### src/rtl/hex_entry_register.sv
// ---------------------------------------------------------------------------
// hex_entry_register
//
// Collects DIGITS nibbles from a debounced keypad/switch front end into one
// DIGITS*DIGIT_W-bit entry word. It supports backspace, synchronous clear,
// two fill orders and two overflow policies. A commit strobe latches the
// finished word for the downstream display/ALU datapath.
//
// Parameters
//   DIGITS   number of digit slots (>= 2)
//   DIGIT_W  bits per digit
//   MODE     0 = positional fill, MSD slot first; 1 = shift in at the LSD
//   WRAP     0 = ignore loads when full; 1 = accept loads when full
//
// Ports
//   clk         system clock, rising edge
//   reset       asynchronous, active-high
//   digit_in    digit value, sampled on a load event
//   load        level strobe; a rising edge enters digit_in
//   back        level strobe; a rising edge removes the last digit
//   clr         synchronous clear, level-sensitive, highest priority
//   commit      level strobe; a rising edge latches the entry into word
//   value       live entry word
//   count       number of digits held, 0..DIGITS
//   full        count == DIGITS (combinational)
//   drop        one-cycle pulse: load ignored because full and WRAP=0
//   word        last committed word
//   word_valid  one-cycle pulse when word updates
// ---------------------------------------------------------------------------
module hex_entry_register #(
    parameter int DIGITS  = 4,
    parameter int DIGIT_W = 4,
    parameter int MODE    = 0,
    parameter int WRAP    = 1,
    localparam int VW     = DIGITS * DIGIT_W,
    localparam int CW     = $clog2(DIGITS + 1)
) (
    input  logic               clk,
    input  logic               reset,
    input  logic [DIGIT_W-1:0] digit_in,
    input  logic               load,
    input  logic               back,
    input  logic               clr,
    input  logic               commit,
    output logic [VW-1:0]      value,
    output logic [CW-1:0]      count,
    output logic               full,
    output logic               drop,
    output logic [VW-1:0]      word,
    output logic               word_valid
);

    localparam int            PW         = $clog2(DIGITS);
    localparam logic [PW-1:0] LAST_SLOT  = PW'(DIGITS - 1);
    localparam logic [CW-1:0] FULL_COUNT = CW'(DIGITS);

    // Edge-detect history for the three strobes.
    logic load_q;
    logic back_q;
    logic commit_q;

    logic ld_ev;
    logic bk_ev;
    logic cm_ev;

    // Positional write index: number of slots filled since the last wrap,
    // kept modulo DIGITS so that a full register points back at the MSD.
    logic [PW-1:0] pslot;
    logic [PW-1:0] pslot_inc;
    logic [PW-1:0] pslot_dec;
    logic [PW-1:0] wr_slot;
    logic [PW-1:0] bk_slot;

    logic [VW-1:0] value_nxt;
    logic [CW-1:0] count_nxt;
    logic [PW-1:0] pslot_nxt;
    logic          drop_nxt;

    assign ld_ev = load   & ~load_q;
    assign bk_ev = back   & ~back_q;
    assign cm_ev = commit & ~commit_q;

    assign full = (count == FULL_COUNT);

    assign pslot_inc = (pslot == LAST_SLOT) ? '0 : pslot + PW'(1);
    assign pslot_dec = (pslot == '0) ? LAST_SLOT : pslot - PW'(1);

    // Slot DIGITS-1 is the most-significant digit, so slot index runs
    // opposite to pslot.
    assign wr_slot = LAST_SLOT - pslot;
    assign bk_slot = LAST_SLOT - pslot_dec;

    // Next-state entry logic. Priority: clr, then backspace, then load.
    always_comb begin
        // NOTE: every variable gets a default before any branch, so no path
        // leaves one unassigned and no latch is inferred.
        value_nxt = value;
        count_nxt = count;
        pslot_nxt = pslot;
        drop_nxt  = 1'b0;

        if (clr) begin
            value_nxt = '0;
            count_nxt = '0;
            pslot_nxt = '0;
        end else if (bk_ev) begin
            // A coincident load is discarded silently (no drop pulse).
            if (count != '0) begin
                count_nxt = count - CW'(1);
                if (MODE == 0) begin
                    pslot_nxt = pslot_dec;
                    value_nxt[int'(bk_slot) * DIGIT_W +: DIGIT_W] = '0;
                end else begin
                    value_nxt = value >> DIGIT_W;
                end
            end
        end else if (ld_ev) begin
            if (full && (WRAP == 0)) begin
                drop_nxt = 1'b1;
            end else begin
                if (!full) begin
                    count_nxt = count + CW'(1);
                end
                if (MODE == 0) begin
                    // When full with WRAP=1, pslot has wrapped to 0, so the
                    // write lands in the MSD slot and the others are kept.
                    value_nxt[int'(wr_slot) * DIGIT_W +: DIGIT_W] = digit_in;
                    pslot_nxt = pslot_inc;
                end else begin
                    value_nxt = {value[VW-DIGIT_W-1:0], digit_in};
                end
            end
        end
    end

    // NOTE: sequential state uses non-blocking assignments so that every
    // register samples pre-edge values, independent of statement order.
    always_ff @(posedge clk or posedge reset) begin
        if (reset) begin
            // Edge history resets high: a strobe already held at reset
            // release must not count as a rising edge.
            load_q     <= 1'b1;
            back_q     <= 1'b1;
            commit_q   <= 1'b1;
            value      <= '0;
            count      <= '0;
            pslot      <= '0;
            drop       <= 1'b0;
            word       <= '0;
            word_valid <= 1'b0;
        end else begin
            // Edge history tracks the inputs every cycle, clr or not.
            load_q     <= load;
            back_q     <= back;
            commit_q   <= commit;
            value      <= value_nxt;
            count      <= count_nxt;
            pslot      <= pslot_nxt;
            drop       <= drop_nxt;
            word_valid <= cm_ev;
            // Commit captures the post-update entry, including any
            // same-cycle load, backspace or clear.
            if (cm_ev) begin
                word <= value_nxt;
            end
        end
    end

endmodule

### config.mk
export PLATFORM = asap7
export DESIGN_NAME = hex_entry_register
export DESIGN_NICKNAME = d
export VERILOG_FILES = /design/src/rtl/hex_entry_register.sv
export SDC_FILE = /design/constraint.sdc
export NUM_CORES = 1
export LEC_CHECK = 0
export ABC_AREA = 1
export BUFFER_PORTS_ARGS = -buffer_cell BUFx2_ASAP7_75t_R
export CAP_MARGIN = 20
export CORE_MARGIN = 0.75
export CORE_UTILIZATION = 61
export CORNER = BC
export CTS_BUF_LIST = BUFx8_ASAP7_75t_R BUFx16f_ASAP7_75t_R
export CTS_CLUSTER_SIZE = 12
export DETAILED_ROUTE_END_ITERATION = 10
export PLACE_DENSITY = 0.86
export SLEW_MARGIN = 20
export SYNTH_ARGS = -nofsm -noshare
export SYNTH_HDL_FRONTEND = slang
export SYNTH_SLANG_ARGS = --single-unit
export TNS_END_PERCENT = 100
### constraint.sdc
# times in ps, capacitances in fF
create_clock -name clk -period 350 [get_ports clk]
set_input_delay 17.5 -clock clk [delete_from_list [all_inputs] [get_ports clk]]
set_output_delay 17.5 -clock clk [all_outputs]
set_load 10 [all_outputs]
### asap7_excerpts/config.mk
# Excerpt of asap7/config.mk
# The design's config.mk overrides what is set with ?=.
export DONT_USE_CELLS          = *x1p*_ASAP7* *xp*_ASAP7*
export DONT_USE_CELLS          += SDF* ICG*
export IO_PLACER_H             ?= M4
export IO_PLACER_V             ?= M5
export PLACE_DENSITY ?= 0.60
export MIN_ROUTING_LAYER       ?= M2
export MIN_CLK_ROUTING_LAYER   ?= M4
export MAX_ROUTING_LAYER       ?= M7
### asap7_excerpts/tech.lef
# Excerpt of asap7/lef/asap7_tech_1x_201209.lef
LAYER M1
  TYPE ROUTING ;
  DIRECTION VERTICAL ;
  PITCH 0.036 ;
  WIDTH 0.018 ;
END M1
LAYER M2
  TYPE ROUTING ;
  DIRECTION HORIZONTAL ;
  WIDTH 0.018 ;
  PITCH 0.045 0.036 ;
END M2
LAYER M3
  TYPE ROUTING ;
  DIRECTION VERTICAL ;
  PITCH 0.036 ;
  WIDTH 0.018 ;
END M3
LAYER M4
  TYPE ROUTING ;
  DIRECTION HORIZONTAL ;
  PITCH 0.048 ;
  WIDTH 0.024 ;
END M4
LAYER M5
  TYPE ROUTING ;
  DIRECTION VERTICAL ;
  PITCH 0.048 ;
  WIDTH 0.024 ;
END M5
LAYER M6
  TYPE ROUTING ;
  DIRECTION HORIZONTAL ;
  PITCH 0.064 ;
  WIDTH 0.032 ;
END M6
LAYER M7
  TYPE ROUTING ;
  DIRECTION VERTICAL ;
  PITCH 0.064 ;
  WIDTH 0.032 ;
  TYPE ROUTING ;
  DIRECTION VERTICAL ;
END M7
# Excerpt of asap7/lef/asap7sc7p5t_28_R_1x_220121a.lef
SITE asap7sc7p5t
  CLASS CORE ;
  SIZE 0.054 BY 0.270 ;
END asap7sc7p5t
### asap7_excerpts/setRC.tcl
# Excerpt of asap7/setRC.tcl
# kohm/um and fF/um, for estimates until the routed wires are extracted.
set_layer_rc -layer M2 -resistance 4.62311E-02 -capacitance 1.84542E-01
set_layer_rc -layer M3 -resistance 3.63251E-02 -capacitance 1.53955E-01
set_layer_rc -layer M4 -resistance 2.03083E-02 -capacitance 1.89434E-01
set_layer_rc -layer M5 -resistance 1.93005E-02 -capacitance 1.71593E-01
set_layer_rc -layer M6 -resistance 1.18619E-02 -capacitance 1.76146E-01
set_layer_rc -layer M7 -resistance 1.25311E-02 -capacitance 1.47030E-01
set_wire_rc -signal -resistance 3.23151E-02 -capacitance 1.73323E-01
set_wire_rc -clock -resistance 5.13971E-02 -capacitance 1.44549E-01
### asap7_excerpts/cells.lib
/* An excerpt, not the whole library; the values are those that the flow read. It holds, for a
   selection of cell families, the type with the most total area after synthesis of the first run.
   It also covers part of the worst setup path after synthesis of the first run. Some of that path's
   arcs have their delay table, with only the index points near the path's slews and loads. Where
   several tables fit an arc's edges, the slowest sets its delay; tables that set no delay on this
   path are left out. Units and nominal conditions, the same in each file, are given once. Other
   cells, attributes and tables are omitted. */
/* asap7/lib/NLDM/asap7sc7p5t_AO_RVT_FF_nldm_211120.lib.gz */
library (asap7sc7p5t_AO_RVT_FF_nldm_211120) {
  delay_model : table_lookup;
  capacitive_load_unit (1,ff);
  leakage_power_unit : "1pW";
  time_unit : "1ps";
  voltage_unit : "1V";
  nom_temperature : 0;
  nom_voltage : 0.77;
  operating_conditions (PVT_0P77V_0C) {
    process : 1;
    temperature : 0;
    voltage : 0.77;
  }
  cell (AOI21x1_ASAP7_75t_R) {
    area : 0.11664;
    leakage_power () {
      value : 80.7926;
    }
    pin (Y) {
      direction : output;
      function : "(!A1 * !B) + (!A2 * !B)";
    }
    pin (A1) {
      direction : input;
      capacitance : 1.23979;
    }
    pin (A2) {
      direction : input;
      capacitance : 1.08977;
    }
    pin (B) {
      direction : input;
      capacitance : 1.24162;
    }
  }
}
/* asap7/lib/NLDM/asap7sc7p5t_INVBUF_RVT_FF_nldm_220122.lib.gz */
library (asap7sc7p5t_INVBUF_RVT_FF_nldm_211120) {
  lu_table_template (delay_template_7x7_x1) {
    variable_1 : input_net_transition;
    variable_2 : total_output_net_capacitance;
  }
  cell (INVx1_ASAP7_75t_R) {
    area : 0.04374;
    pin (Y) {
      direction : output;
      function : "!A";
      timing () {
        related_pin : "A";
        timing_sense : negative_unate;
        timing_type : combinational;
        cell_fall (delay_template_7x7_x1) {
          index_1 ("10, 20, 40");
          index_2 ("11.52, 23.04");
          values ( \
            "31.2557, 57.8164", \
            "34.4354, 61.0358", \
            "40.9069, 67.4718" \
          );
        }
      }
    }
    pin (A) {
      direction : input;
      capacitance : 0.683716;
    }
  }
}
/* asap7/lib/NLDM/asap7sc7p5t_OA_RVT_FF_nldm_211120.lib.gz */
library (asap7sc7p5t_OA_RVT_FF_nldm_211120) {
  lu_table_template (delay_template_7x7_x1) {
    variable_1 : input_net_transition;
    variable_2 : total_output_net_capacitance;
  }
  cell (OAI21x1_ASAP7_75t_R) {
    area : 0.11664;
    pin (Y) {
      direction : output;
      function : "(!A1 * !A2) + (!B)";
      timing () {
        related_pin : "A1";
        timing_sense : negative_unate;
        timing_type : combinational;
        cell_rise (delay_template_7x7_x1) {
          index_1 ("5, 10");
          index_2 ("0.72, 1.44");
          values ( \
            "7.6241, 9.54004", \
            "9.12952, 11.0154" \
          );
        }
      }
    }
    pin (A1) {
      direction : input;
      capacitance : 1.23921;
    }
    pin (A2) {
      direction : input;
      capacitance : 1.07892;
    }
    pin (B) {
      direction : input;
      capacitance : 1.37889;
    }
  }
}
/* asap7/lib/NLDM/asap7sc7p5t_SIMPLE_RVT_FF_nldm_211120.lib.gz */
library (asap7sc7p5t_SIMPLE_RVT_FF_nldm_250407) {
  lu_table_template (delay_template_7x7) {
    variable_1 : input_net_transition;
    variable_2 : total_output_net_capacitance;
  }
  cell (FAx1_ASAP7_75t_R) {
    area : 0.20412;
    pin (CON) {
      direction : output;
      function : "(!A * !B) + (!A * !CI) + (!B * !CI)";
      timing () {
        related_pin : "A";
        timing_sense : negative_unate;
        timing_type : combinational;
        when : "(B * !CI)";
        cell_rise (delay_template_7x7) {
          index_1 ("40, 80, 160");
          index_2 ("0.72, 1.44, 2.88");
          values ( \
            "21.6388, 25.9933, 33.9715", \
            "27.0701, 32.2789, 41.6533", \
            "34.8214, 41.4563, 52.8938" \
          );
        }
      }
    }
    pin (SN) {
      direction : output;
      function : "(A * B * !CI) + (A * !B * CI) + (!A * B * CI) + (!A * !B * !CI)";
      timing () {
        related_pin : "CON";
        timing_sense : negative_unate;
        timing_type : combinational_fall;
        when : "(A * B * !CI)";
        cell_fall (delay_template_7x7) {
          index_1 ("40, 80, 160");
          index_2 ("0.72, 1.44, 2.88");
          values ( \
            "13.8285, 17.8343, 24.2401", \
            "17.2182, 22.5335, 31.1232", \
            "21.0474, 28.0809, 39.5553" \
          );
        }
      }
    }
    pin (A) {
      direction : input;
      capacitance : 2.04328;
    }
    pin (B) {
      direction : input;
      capacitance : 2.24198;
    }
    pin (CI) {
      direction : input;
      capacitance : 1.65129;
    }
  }
  cell (NOR2x1_ASAP7_75t_R) {
    area : 0.08748;
    cell_leakage_power : 45.8729;
    leakage_power () {
      value : 45.8729;
    }
    pin (Y) {
      direction : output;
      function : "(!A * !B)";
    }
    pin (A) {
      direction : input;
      capacitance : 1.08944;
    }
    pin (B) {
      direction : input;
      capacitance : 1.10419;
    }
  }
  cell (OR2x2_ASAP7_75t_R) {
    area : 0.08748;
    pin (Y) {
      direction : output;
      function : "(A) + (B)";
      timing () {
        related_pin : "B";
        timing_sense : positive_unate;
        timing_type : combinational;
        cell_fall (delay_template_7x7) {
          index_1 ("20, 40");
          index_2 ("1.44, 2.88");
          values ( \
            "20.7449, 23.1828", \
            "25.3558, 27.8826" \
          );
        }
      }
    }
    pin (A) {
      direction : input;
      capacitance : 0.574119;
    }
    pin (B) {
      direction : input;
      capacitance : 0.572042;
    }
  }
}
/* asap7/lib/NLDM/asap7sc7p5t_SEQ_RVT_FF_nldm_220123.lib */
library (asap7sc7p5t_SEQ_RVT_FF_nldm_220123) {
  lu_table_template (delay_template_7x7) {
    variable_1 : input_net_transition;
    variable_2 : total_output_net_capacitance;
  }
  cell (DFFASRHQNx1_ASAP7_75t_R) {
    area : 0.37908;
    leakage_power () {
      value : 190.671;
    }
    pin (QN) {
      direction : output;
      function : "IQN";
      timing () {
        related_pin : "CLK";
        timing_sense : non_unate;
        timing_type : rising_edge;
        cell_rise (delay_template_7x7) {
          index_1 ("5, 10");
          index_2 ("1.44, 2.88, 5.76");
          values ( \
            "40.4758, 46.3054, 55.9834", \
            "42.001, 47.8334, 57.5094" \
          );
        }
      }
    }
    pin (CLK) {
      direction : input;
      capacitance : 0.503152;
    }
    pin (D) {
      direction : input;
      capacitance : 0.623429;
    }
    pin (RESETN) {
      direction : input;
      capacitance : 0.802909;
    }
    pin (SETN) {
      direction : input;
      capacitance : 1.16446;
    }
    ff (IQN,IQNN) {
      clear : "!SETN";
      clocked_on : "CLK";
      next_state : "!D";
      preset : "!RESETN";
    }
  }
}
# Word-level counts from Yosys, hierarchy flattened
# Cells that the tools add are included.
dict set report totals {
  register_bits 41
  in_bits 10
  out_inout_bits 38
  elab_cells 52
}
dict set report op_classes {
  add_sub_neg 8
  eq_ne 4
  n_shift 4
  n_mux 17
  bitwise_logic 6
  reduce_logical 5
}
# op count
set op_table {}
lappend op_table {{$neg 4->33} 2}
lappend op_table {{$shift 4x33->16 const A} 2}
lappend op_table {{$mux 16} 4}
lappend op_table {{$shiftx 4x33->16} 1}
lappend op_table {{$shiftx 4x33->16 const A} 1}
lappend op_table {{$bwmux 16} 2}
lappend op_table {{$mux 3} 5}
lappend op_table {{$mux 2} 6}
lappend op_table {{$ne 3x2->1 const B} 2}
lappend op_table {{$reduce_bool 3->1} 2}
lappend op_table {{$sub 2x2->2 const A} 2}
lappend op_table {{$add 3x1->3 const B} 1}
lappend op_table {{$and 1x1->1} 3}
lappend op_table {{$eq 3x3->1 const B} 1}
lappend op_table {{$not 1->1} 3}
lappend op_table {{$reduce_and 3->1} 1}
lappend op_table {{$sub 3x1->3 const B} 1}
lappend op_table {{$add 2x1->2 const B} 1}
lappend op_table {{$eq 2x2->1 const B} 1}
lappend op_table {{$logic_not 2->1} 1}
lappend op_table {{$reduce_and 2->1} 1}
lappend op_table {{$sub 2x1->2 const B} 1}

# Logic depth before layout (Yosys ltp)
# Gate-level depths: netlist of the first run.
dict set report depth {
  ltp_word 9
  depth_mapped 7
}

# Least setup slack after synthesis of the first run
# No wires, ideal clock.
dict set report synth_timing {
  path_type {reg-to-reg}
  start {reg count[0]}
  end {reg count[1]}
  setup_time_ps 15.2
  t_arrival_ps 164.2
  t_required_ps 334.8
  slack_ps 170.5
  stages_incl_launch_ff 5
  n_path_buf 0
  period_less_slack_ps 179.5
  path_cell_list {DFFASRHQNx1 -> INVx1 -> FAx1 -> OR2x2 -> OAI21x1}
}
dict set report synth_via {
  elab_chain_cells 5
  elab_cells_between_ends 12
  classes_between {add/sub (2); eq/ne (3); mux (5); reduce/logical (2)}
}
# item line_no
set synth_lines {}
lappend synth_lines {{from (decl)} 46} ;# output logic [CW-1:0] count,
lappend synth_lines {{from (signal assigned)} 157} ;# count <= count_nxt;
lappend synth_lines {{$add 3x1->3} 122} ;# count_nxt = count + CW'(1);
lappend synth_lines {{$mux 3} 121} ;# if (!full) begin
lappend synth_lines {{$mux 3} 117} ;# end else if (ld_ev) begin
lappend synth_lines {{$mux 3} 106} ;# end else if (bk_ev) begin
lappend synth_lines {{$mux 3} 102} ;# if (clr) begin
# Several ways; a longest one is shown, not always the timed one. The select of a mux whose other input is x is not followed.
# A chain may end at the register's enable or synchronous reset.

# Final worst setup path of the first run
dict set report layout_timing {
  start {reg back_q}
  end {reg pslot[0]}
}
dict set report layout_via {
  elab_chain_cells 4
  elab_cells_between_ends 7
  classes_between {eq/ne (1); mux (2); bitwise (2); reduce/logical (2)}
}
# item line_no
set layout_lines {}
lappend layout_lines {{from (decl)} 59} ;# logic back_q;
lappend layout_lines {{from (signal assigned)} 154} ;# back_q <= back;
lappend layout_lines {{$not 1->1 *} 80} ;# assign bk_ev = back & ~back_q;
lappend layout_lines {{$and 1x1->1 *} 80}
lappend layout_lines {{$ne 3x2->1 (no source line), or another cell as far along} -}
lappend layout_lines {{$reduce_and 2->1 (no source line) / $mux 2 (equally long branches)} -}
lappend layout_lines {{to (signal assigned)} 158} ;# pslot <= pslot_nxt;
lappend layout_lines {{to (decl)} 68} ;# logic [PW-1:0] pslot;
# Every way passes the cells marked *; elsewhere a longest branch is shown, timed or not.

# The excerpt's cells in the synthesized netlist of the first run
# cell_type count area_um2
set synth_cells_by_type {}
lappend synth_cells_by_type {DFFASRHQNx1 41 15.542}
lappend synth_cells_by_type {NOR2x1 56 4.899}
lappend synth_cells_by_type {AOI21x1 38 4.432}
lappend synth_cells_by_type {INVx1 61 2.668}
lappend synth_cells_by_type {OAI21x1 19 2.216}
lappend synth_cells_by_type {OR2x2 5 0.437}
lappend synth_cells_by_type {FAx1 1 0.204}
lappend synth_cells_by_type {{types not in the excerpt (13)} 71 6.707}
lappend synth_cells_by_type {{all cells} 292 37.106}

# Slew, load and delay along the worst setup path after synthesis of the first run
# No wires, ideal clock.
dict set report synth_launch {
  path_type {reg-to-reg}
  launch_clock_arrival_ps 0.0
}
# cell_type arc edges input_transition_ps load_fF arc_delay_ps t_out_ps
set synth_path_arcs {}
lappend synth_path_arcs {DFFASRHQNx1 {CLK to QN} {rise to rise} 0.0 3.41 46.5 46.5}
lappend synth_path_arcs {INVx1 {A to Y} {rise to fall} 30.4 13.09 41.4 88.0}
lappend synth_path_arcs {FAx1 {A to CON} {fall to rise} 66.9 1.74 32.1 120.0}
lappend synth_path_arcs {FAx1 {CON to SN} {rise to fall} 47.1 0.57 13.6 133.6}
lappend synth_path_arcs {OR2x2 {B to Y} {fall to fall} 28.7 1.22 22.4 156.0}
lappend synth_path_arcs {OAI21x1 {A1 to Y} {fall to rise} 8.0 0.62 8.3 164.2}
dict set report synth_capture {
  t_arrival_ps 164.2
  t_required_ps 334.8
  slack_ps 170.5
}

==> impl_metrics.ini, run 1 <==
[floorplanning]
io_pins = 48
dieArea_um2 = 86.47
die_w_um = 9.299
core-area_um2 = 58.79
initial_core_util_pct = 63.12
num_rows = 28
fp.dieH_um = 9.299

[logic_synthesis]
async_reset_ff_share_pct = 100.0
synth_cell_types = 20
ys_top_cells_by_area = DFFASRHQNx1 (42%), NOR2x1 (13%), AOI21x1 (12%)
syn-cell-area_um2 = 37.11
synth_commonest_cells = INVx1 (61), NOR2x1 (56), DFFASRHQNx1 (41), NAND2x1 (41), AOI21x1 (38)
synth-seq-cells = 41
synthFlopType = DFFASRHQNx1
synth_top_area_cell = DFFASRHQNx1
yosysMostFrequentCell = INVx1
synth_top_cell_area_share_pct = 41.89
ys_warn_count = 1
syn_inst = 292
avgSynthCellArea_um2 = 0.1271
ys_seq_area_share_pct = 41.89

[sta]
rsz0062_at_grt = false
finClkSkew_ps = 1.726
setup_slack_ps = 159.6
clock.fmax_mhz = 5251
max_slew_margin_pct = 52.01
finalSetupTns_ps = 0
whs_ps = 3.680
maxSlewViolCount = 0
period_needed_ps = 190.4
worst_slew_pin_slew_ps = 153.6
hold_viol_final = 0
fin_crit_sh_pct = 54.41
report.final.setup_viol = 0

[place]
dp_hpwl_um = 468.2
place_inst = 428
gp_congestion = 0.5468
placed_area_um2 = 43.14
place_ws_ps = 161.4
port_buffers = 46

[layout]
nets = 396
area_growth_pct = 20.51
fin_area_um2 = 44.72
antennaDiodeCount = 0
instances_no_fill = 441
drive_above_1_share_pct = 22.34
postLayoutCoreUtil_pct = 76.07

[clock_network]
path_clk_slew_ps = 13
root_buffer = BUFx8
cts_tree = done
numCtsBuffers = 5
cts_hold_buf = 6
clk_latency_ps = 37
postCtsSetupRepairBufs = 0
cts-resized-gates = 0
htree_levels = 2
clock_path_buffers = 2
clock-sinks = 41

[global_routing]
overflow = 0
grt_pass1_wl_um = 1012
grt_pass1_vias = 2305
grt_max_degree = 34
gr-usage-all-layers_pct = 9.029

[setup_path]
startpoint_type = flip-flop
criticalPathCategory = flip-flop to flip-flop
crit_arrival_ps = 214
end_kind = flip-flop
r2r.worst_path.cells = 6
crit_fanout = 17
cp.required_ps = 374
crit-reg2reg-launch = back_q
critPathLaunch = back_q

[min_path]
min_path_type = input pin to flip-flop
hold_path_depth = 3
hp-start = commit

[drt]
dr.first_iter.drc_count = 35
num_vias = 2498
first_pass_iters = 3
wl_per_cell_um = 1.340
ant_nets = 0
drt-total-wl_um = 591
post_drt_via_cell_ratio = 5.664
route.detailed.drc = 0

[power_and_ir_drop]
p_per_area_nw_per_um2 = 11910
power.leakage_nw = 21.38
ir_drop_v = 0.002625
total_power_mw = 0.5324

[flow_run]
drv_cap = 0

[outcome]
status = completed
-- state kept, by name (all words and copies together) (netlist names) --
register / cells
value: 16
commit_q: 1
count: 3
pslot: 2
word: 16
word_valid: 1
load_q: 1
back_q: 1
-- placed cells by master (no fill, tap or decap), types with 2 or more instances in the layout --
master	synthesis	layout
XOR2x2	3	3
OAI21x1	19	19
NAND2x2	6	6
BUFx2	4	52
NAND2x1	41	41
TIEHIx1	1	41
OR2x2	5	5
NOR2x1	56	56
INVx1	61	61
INVx2	8	8
BUFx8	0	6
AND2x2	2	2
AOI21x1	38	38
DFFASRHQNx1	41	41
-- final timing paths --
check                           end  slack, ps
min in group asynchronous  value[5]         11
max in group asynchronous  value[8]        270
max                        pslot[0]        160
min reg2reg                 word[7]         48
max reg2reg                pslot[0]        160
min                        commit_q          4
-- metal layers --
metal  routed length (µm)  global-route usage, %  vias up
M5                     24                  3.047        0
M7                      0                      0        -
M3                    306                  18.55      118
M1                      -                      -      996
M6                      0                      0        0
M4                     50                  3.238       33
M2                    210                  19.30     1351
-- worst max-delay path, stage by stage (launching register included) --
cell and delay, ps:
DFFASRHQNx1 51, NAND2x2 21, NOR2x2 35, NAND2x1 23
NAND2x1 17, NAND2x1 11, OA21x2 17
-- cell families after synthesis --
family	after synthesis	synth area share, %
simple gates	111	27.27
buf+inv	76	10.57
compound gates	58	18.19
flops	41	41.89
xor+xnor	3	1.297
other cells	2	0.2358
fa+ha+maj	1	0.5501
-- cell type report --
class / instances / area, µm²
tap: 56 / 1.633
clock buffer: 6 / 1.050
multi-input combinational: 173 / 17.55
fill: 322 / 14.07
sequential: 41 / 15.54
timing repair buffer: 53 / 3.878
inverter: 69 / 3.135
clock inverter: 1 / 0.08748
tie: 42 / 1.837
-- report_power, final --
| group | internal, mW | switching (mW) | leakage, nW |
|---|---|---|---|
| logic | 0.0596 | 0.168 | 15.9 |
| clock network | 0.0793 | 0.0598 | 0.978 |
| registers | 0.150 | 0.0158 | 4.49 |
| total | 0.289 | 0.243 | 21.4 |
(Power assumes the default switching activity.)
==> inputs of run 2 (changes only) <==
--- a/config.mk
+++ b/config.mk
@@ -9,12 +9,12 @@
 export BUFFER_PORTS_ARGS = -buffer_cell BUFx2_ASAP7_75t_R
 export CAP_MARGIN = 20
 export CORE_MARGIN = 0.75
-export CORE_UTILIZATION = 61
+export CORE_UTILIZATION = 57
 export CORNER = BC
 export CTS_BUF_LIST = BUFx8_ASAP7_75t_R BUFx16f_ASAP7_75t_R
 export CTS_CLUSTER_SIZE = 12
 export DETAILED_ROUTE_END_ITERATION = 10
-export PLACE_DENSITY = 0.86
+export PLACE_DENSITY = 0.82
 export SLEW_MARGIN = 20
 export SYNTH_ARGS = -nofsm -noshare
 export SYNTH_HDL_FRONTEND = slang
==> constraint.sdc (replaced) <==
# times in ps, capacitances in fF
create_clock -name clk -period 180 [get_ports clk]
set_input_delay 9 -clock clk [delete_from_list [all_inputs] [get_ports clk]]
set_output_delay 9 -clock clk [all_outputs]
set_load 10 [all_outputs]
==> run 2 against run 1 <==
Final cell count grew 4.5%. Die area increased by 5.9%. Flip-flop and latch count unchanged. Clock power is 96% higher. Register-to-register slack worse by 150 ps. Largest cell class unchanged.
==> impl_metrics.ini, run 2 (synthesized netlist as in run 1, its figures left out) <==
[outcome]
status = completed

[global_routing]
grt_pass1_wl_um = 1093
gr-usage-all-layers_pct = 9.531
grt_pass1_vias = 2610
grt_max_degree = 22
overflow = 0

[setup_path]
cp.required_ps = 203
criticalPathCategory = flip-flop to flip-flop
crit_fanout = 7
end_kind = flip-flop
r2r_setup_slack_ps = 10
crit_slowest_cell = DFFASRHQNx1
startpoint_type = flip-flop
crit_arrival_ps = 192
crit_chain = BUFx3 -> INVx2 -> NAND2x2 -> INVx2 -> NAND2x1 -> AOI21x1 -> NOR2x1 -> AOI21x1
critPathCapture = word[9]
critPathLaunch = pslot[0]
max_stage_delay_ps = 40
r2r.worst_path.cells = 8
reg2reg_to = word[9]
crit-reg2reg-launch = pslot[0]

[floorplanning]
io_pins = 48
dieArea_um2 = 91.55
initial_core_util_pct = 58.90
core-area_um2 = 63.00
fp.dieH_um = 9.568
die_w_um = 9.568
num_rows = 29

[clock_network]
root_buffer = BUFx8
cts_tree = done
clock-sinks = 41
path_clk_slew_ps = 12
numCtsBuffers = 5
htree_levels = 2
clock_path_buffers = 2
clk_latency_ps = 37

[layout]
nets = 413
antennaDiodeCount = 0
fin_area_um2 = 46.47
final_common_cell = INVx1
drive_above_1_share_pct = 25.81
final_cell_mix = INVx1 (62), BUFx2 (56), NOR2x1 (55)
area_growth_pct = 25.23
largestRegisters = value: 16 flops, word: 16 flops, count: 3 flops

[sta]
worst_slew_pin_slew_ps = 77.23
period_needed_ps = 169.6
max_slew_margin_pct = 75.87
rsz0062_at_grt = false
report.final.setup_viol = 0
maxSlewViolCount = 0
hold_viol_final = 0
fin_crit_sh_pct = 94.21
finalSetupTns_ps = 0
clock.fmax_mhz = 5897
finClkSkew_ps = 2.315

[power_and_ir_drop]
power.leakage_nw = 22.98
ir_drop_v = 0.006146
p_per_area_nw_per_um2 = 23050

[min_path]
min_path_type = input pin to flip-flop

[drt]
ant_nets = 0
dr.first_iter.drc_count = 9
route.detailed.drc = 0
first_pass_iters = 2
post_drt_via_cell_ratio = 5.612
wl_m3_um = 334
wl_m2_um = 221
num_vias = 2587
wl_per_cell_um = 1.377
drt-total-wl_um = 635
wl_m4_um = 53

[place]
placed_area_um2 = 44.37
dp_hpwl_um = 508.8
gp_congestion = 0.5636
port_buffers = 46

[flow_run]
drv_cap = 0
## run 2: repair_timing
item,4_1_cts,5_1_grt
resized for setup,0,1
hold buffers,10,0
setup buffers,0,1
setup endpoints to repair,0,4
endpoints found under the hold margin,13,0
## run 2: worst max-delay path, delay by kind of cell (launching register included)
family	cells	cell delay [ps]
DFF	1	40
buffers and inverters	3	49
AOI/OAI and AO/OA	2	23
and+or+nand+nor	3	41
## run 2: power by group
part	switching [mW]	internal, mW
Sequential	0.0184	0.292
Combinational	0.349	0.139
Clock	0.118	0.155
Total	0.485	0.586
## run 2: worst min-delay path by stage
stage,slack (ps),end,cells past startpoint,start
6_report,0.2,count[1],3,clr
2_1_floorplan,-1,back_q,0,back
3_3_place_gp,11,commit_q,1,commit
3_5_place_dp,11,commit_q,1,commit
5_1_grt,0.4,count[1],3,clr
4_1_cts,0.4,back_q,3,back
## run 2: final cells by class
type | count | area [µm²]
multi-input combinational | 173 | 17.61
fill | 367 | 16.53
sequential | 41 | 15.54
timing repair buffer | 70 | 5.482
inverter | 69 | 3.135
tie | 42 | 1.837
tap | 58 | 1.691
clock buffer | 6 | 1.050
clock inverter | 2 | 0.1166
## run 2: through the flow
stage / worst slack, ps / cells / total power [mW] / hold slack [ps] / util (%)
floorplan: 0.5354 / 332 / 0.7034 / -0.9718 / -
global placement: 10.41 / 442 / 0.7852 / 10.85 / 70.42
detailed placement: 6.119 / 442 / 0.7890 / 10.92 / 70.42
CTS: 4.544 / 460 / 1.066 / 0.3971 / 73.43
global route: 5.030 / 461 / 1.104 / 0.3846 / 73.76
finish: 10.42 / 461 / 1.071 / 0.1755 / 73.76
## run 2: per-layer routing
metal  up-vias  share of wire, %  track usage [%]
M5           0               4.1            3.077
M2        1386                35            19.67
M6           0                 0                0
M4          37               8.3            2.619
M3         133                53            20.88
M1        1031                 -                -
M7           -                 0                0
==> inputs of run 3 (changes only) <==
--- a/config.mk
+++ b/config.mk
@@ -11,7 +11,6 @@
 export CORE_MARGIN = 0.75
 export CORE_UTILIZATION = 57
 export CORNER = BC
-export CTS_BUF_LIST = BUFx8_ASAP7_75t_R BUFx16f_ASAP7_75t_R
 export CTS_CLUSTER_SIZE = 12
 export DETAILED_ROUTE_END_ITERATION = 10
 export PLACE_DENSITY = 0.82
==> run 3 against run 2 <==
Final cell count is 1.3% higher. Critical endpoint is now full. Global-route usage is 0.12 points lower. Via count is 0.31% higher. Wire length is 0.31% lower.
==> impl_metrics.ini, run 3 (synthesized netlist as in run 1, its figures left out) <==
[outcome]
status = completed

[layout]
largestRegisters = value: 16 flops, word: 16 flops, count: 3 flops
final_common_cell = BUFx2
final_cell_mix = BUFx2 (68), INVx1 (61), NOR2x1 (54)
instances_no_fill = 467
area_growth_pct = 25.27
fin_area_um2 = 46.48
antennaDiodeCount = 0
nets = 419
drive_above_1_share_pct = 27.63

[floorplanning]
dieArea_um2 = 91.55
fp.dieH_um = 9.568
die_w_um = 9.568
core-area_um2 = 63.00
num_rows = 29
io_pins = 48
initial_core_util_pct = 58.90

[drt]
post_drt_via_cell_ratio = 5.557
wl_per_cell_um = 1.355
drt-total-wl_um = 633
dr.first_iter.drc_count = 19
wl_m2_um = 218
first_pass_iters = 3
ant_nets = 0
route.detailed.drc = 0
num_vias = 2595
wl_m4_um = 53
wl_m3_um = 337

[sta]
clock.fmax_mhz = 5753
finClkSkew_ps = 4.093
finalSetupTns_ps = 0
fin_crit_sh_pct = 96.56
hold_viol_final = 0
period_needed_ps = 173.8
worst_slew_pin_slew_ps = 78.57
report.final.setup_viol = 0
rsz0062_at_grt = false
maxSlewViolCount = 0
max_slew_margin_pct = 75.45

[global_routing]
overflow = 0
grt_pass1_wl_um = 1088
grt_max_degree = 22
gr-usage-all-layers_pct = 9.409
grt_pass1_vias = 2619

[clock_network]
clock_path_buffers = 2
path_clk_slew_ps = 29
clock-sinks = 41
cts_tree = done
numCtsBuffers = 5
htree_levels = 2
root_buffer = BUFx2
clk_latency_ps = 40

[setup_path]
reg2reg_to = word[5]
critPathLaunch = count[0]
crit_arrival_ps = 165
end_kind = output pin
critPathBufInv = 2
r2r.worst_path.cells = 7
criticalPathCategory = flip-flop to output pin
crit_family = flip-flops
crit_fanout = 4
crit-reg2reg-launch = pslot[1]
critPathCapture = full
startpoint_type = flip-flop
worst-path-stages = 4
r2r_setup_slack_ps = 7
cp.required_ps = 171
crit_slowest_cell = DFFASRHQNx1
crit_chain = NAND2x1 -> BUFx3 -> NOR2x1 -> BUFx2
max_stage_delay_ps = 54

[min_path]
min_path_type = input pin to flip-flop

[power_and_ir_drop]
internal_power_mw = 0.5015
seqPwrFrac_pct = 31.7
p_per_area_nw_per_um2 = 21190
ir_drop_v = 0.005888
p_sw_mw = 0.4836
swShare_pct = 49.09
combPwrFrac_pct = 49.5
pwr-share-clk_pct = 18.8
power.leakage_nw = 22.71

[place]
port_buffers = 46
dp_hpwl_um = 508.8
placed_area_um2 = 44.37
gp_congestion = 0.5636
place_inst = 442

[flow_run]
drv_cap = 0
[run 3: power by group through the flow]
stage,Sequential (mW),Combinational [mW],Clock [mW]
5_1_grt,0.314,0.506,0.195
6_report,0.312,0.487,0.186
3_3_place_gp,0.320,0.465,0
4_1_cts,0.312,0.478,0.186
2_1_floorplan,0.326,0.378,0
3_5_place_dp,0.320,0.469,0
[run 3: cell type report]
class	count	area, µm²
multi-input cells	173	17.73
fillers	367	16.52
flip-flops and latches	41	15.54
repair buffers	76	5.861
inverters	69	3.135
tie cells	42	1.837
well taps	58	1.691
clock buffers	7	0.6124
clock inverters	1	0.07290
[run 3: worst min path at each step]
stage / start / endpoint / slack [ps] / depth (start not counted)
detailed placement: commit / commit_q / 11 / 1
finish: commit / commit_q / 1 / 4
CTS: commit / commit_q / 1 / 4
global route: commit / commit_q / 0.2 / 4
global placement: commit / commit_q / 11 / 1
floorplan: back / back_q / -1 / 0
[run 3: layer usage]
| layer | share of wire [%] | up-vias | global-route usage, % |
|---|---|---|---|
| M7 | 0 | - | 0 |
| M2 | 34 | 1399 | 19.76 |
| M1 | - | 1043 | - |
| M5 | 3.8 | 0 | 2.596 |
| M6 | 0 | 0 | 0 |
| M4 | 8.4 | 32 | 2.665 |
| M3 | 53 | 121 | 20.60 |
[run 3: stage by stage]
stage / util [%] / hold slack [ps] / worst slack, ps / power (mW)
finish: 73.78 / 1.281 / 6.187 / 0.9851
global route: 73.78 / 0.2436 / 0.5758 / 1.016
CTS: 73.36 / 1.215 / 3.073 / 0.9769
detailed placement: 70.42 / 10.92 / 6.119 / 0.7890
global placement: 70.42 / 10.85 / 10.41 / 0.7852
floorplan: - / -0.9718 / 0.5354 / 0.7034
[run 3: repair_timing]
item	4_1_cts	5_1_grt
setup buffers	0	1
endpoints found under the setup margin	0	15
hold buffers	16	0
gates resized for setup	0	3
endpoints found under the hold margin	20	0
[run 3: tightest hold or removal path, stage by stage]
cell	delay (ps)
BUFx2	10
BUFx2	12
BUFx2	12
BUFx2	12
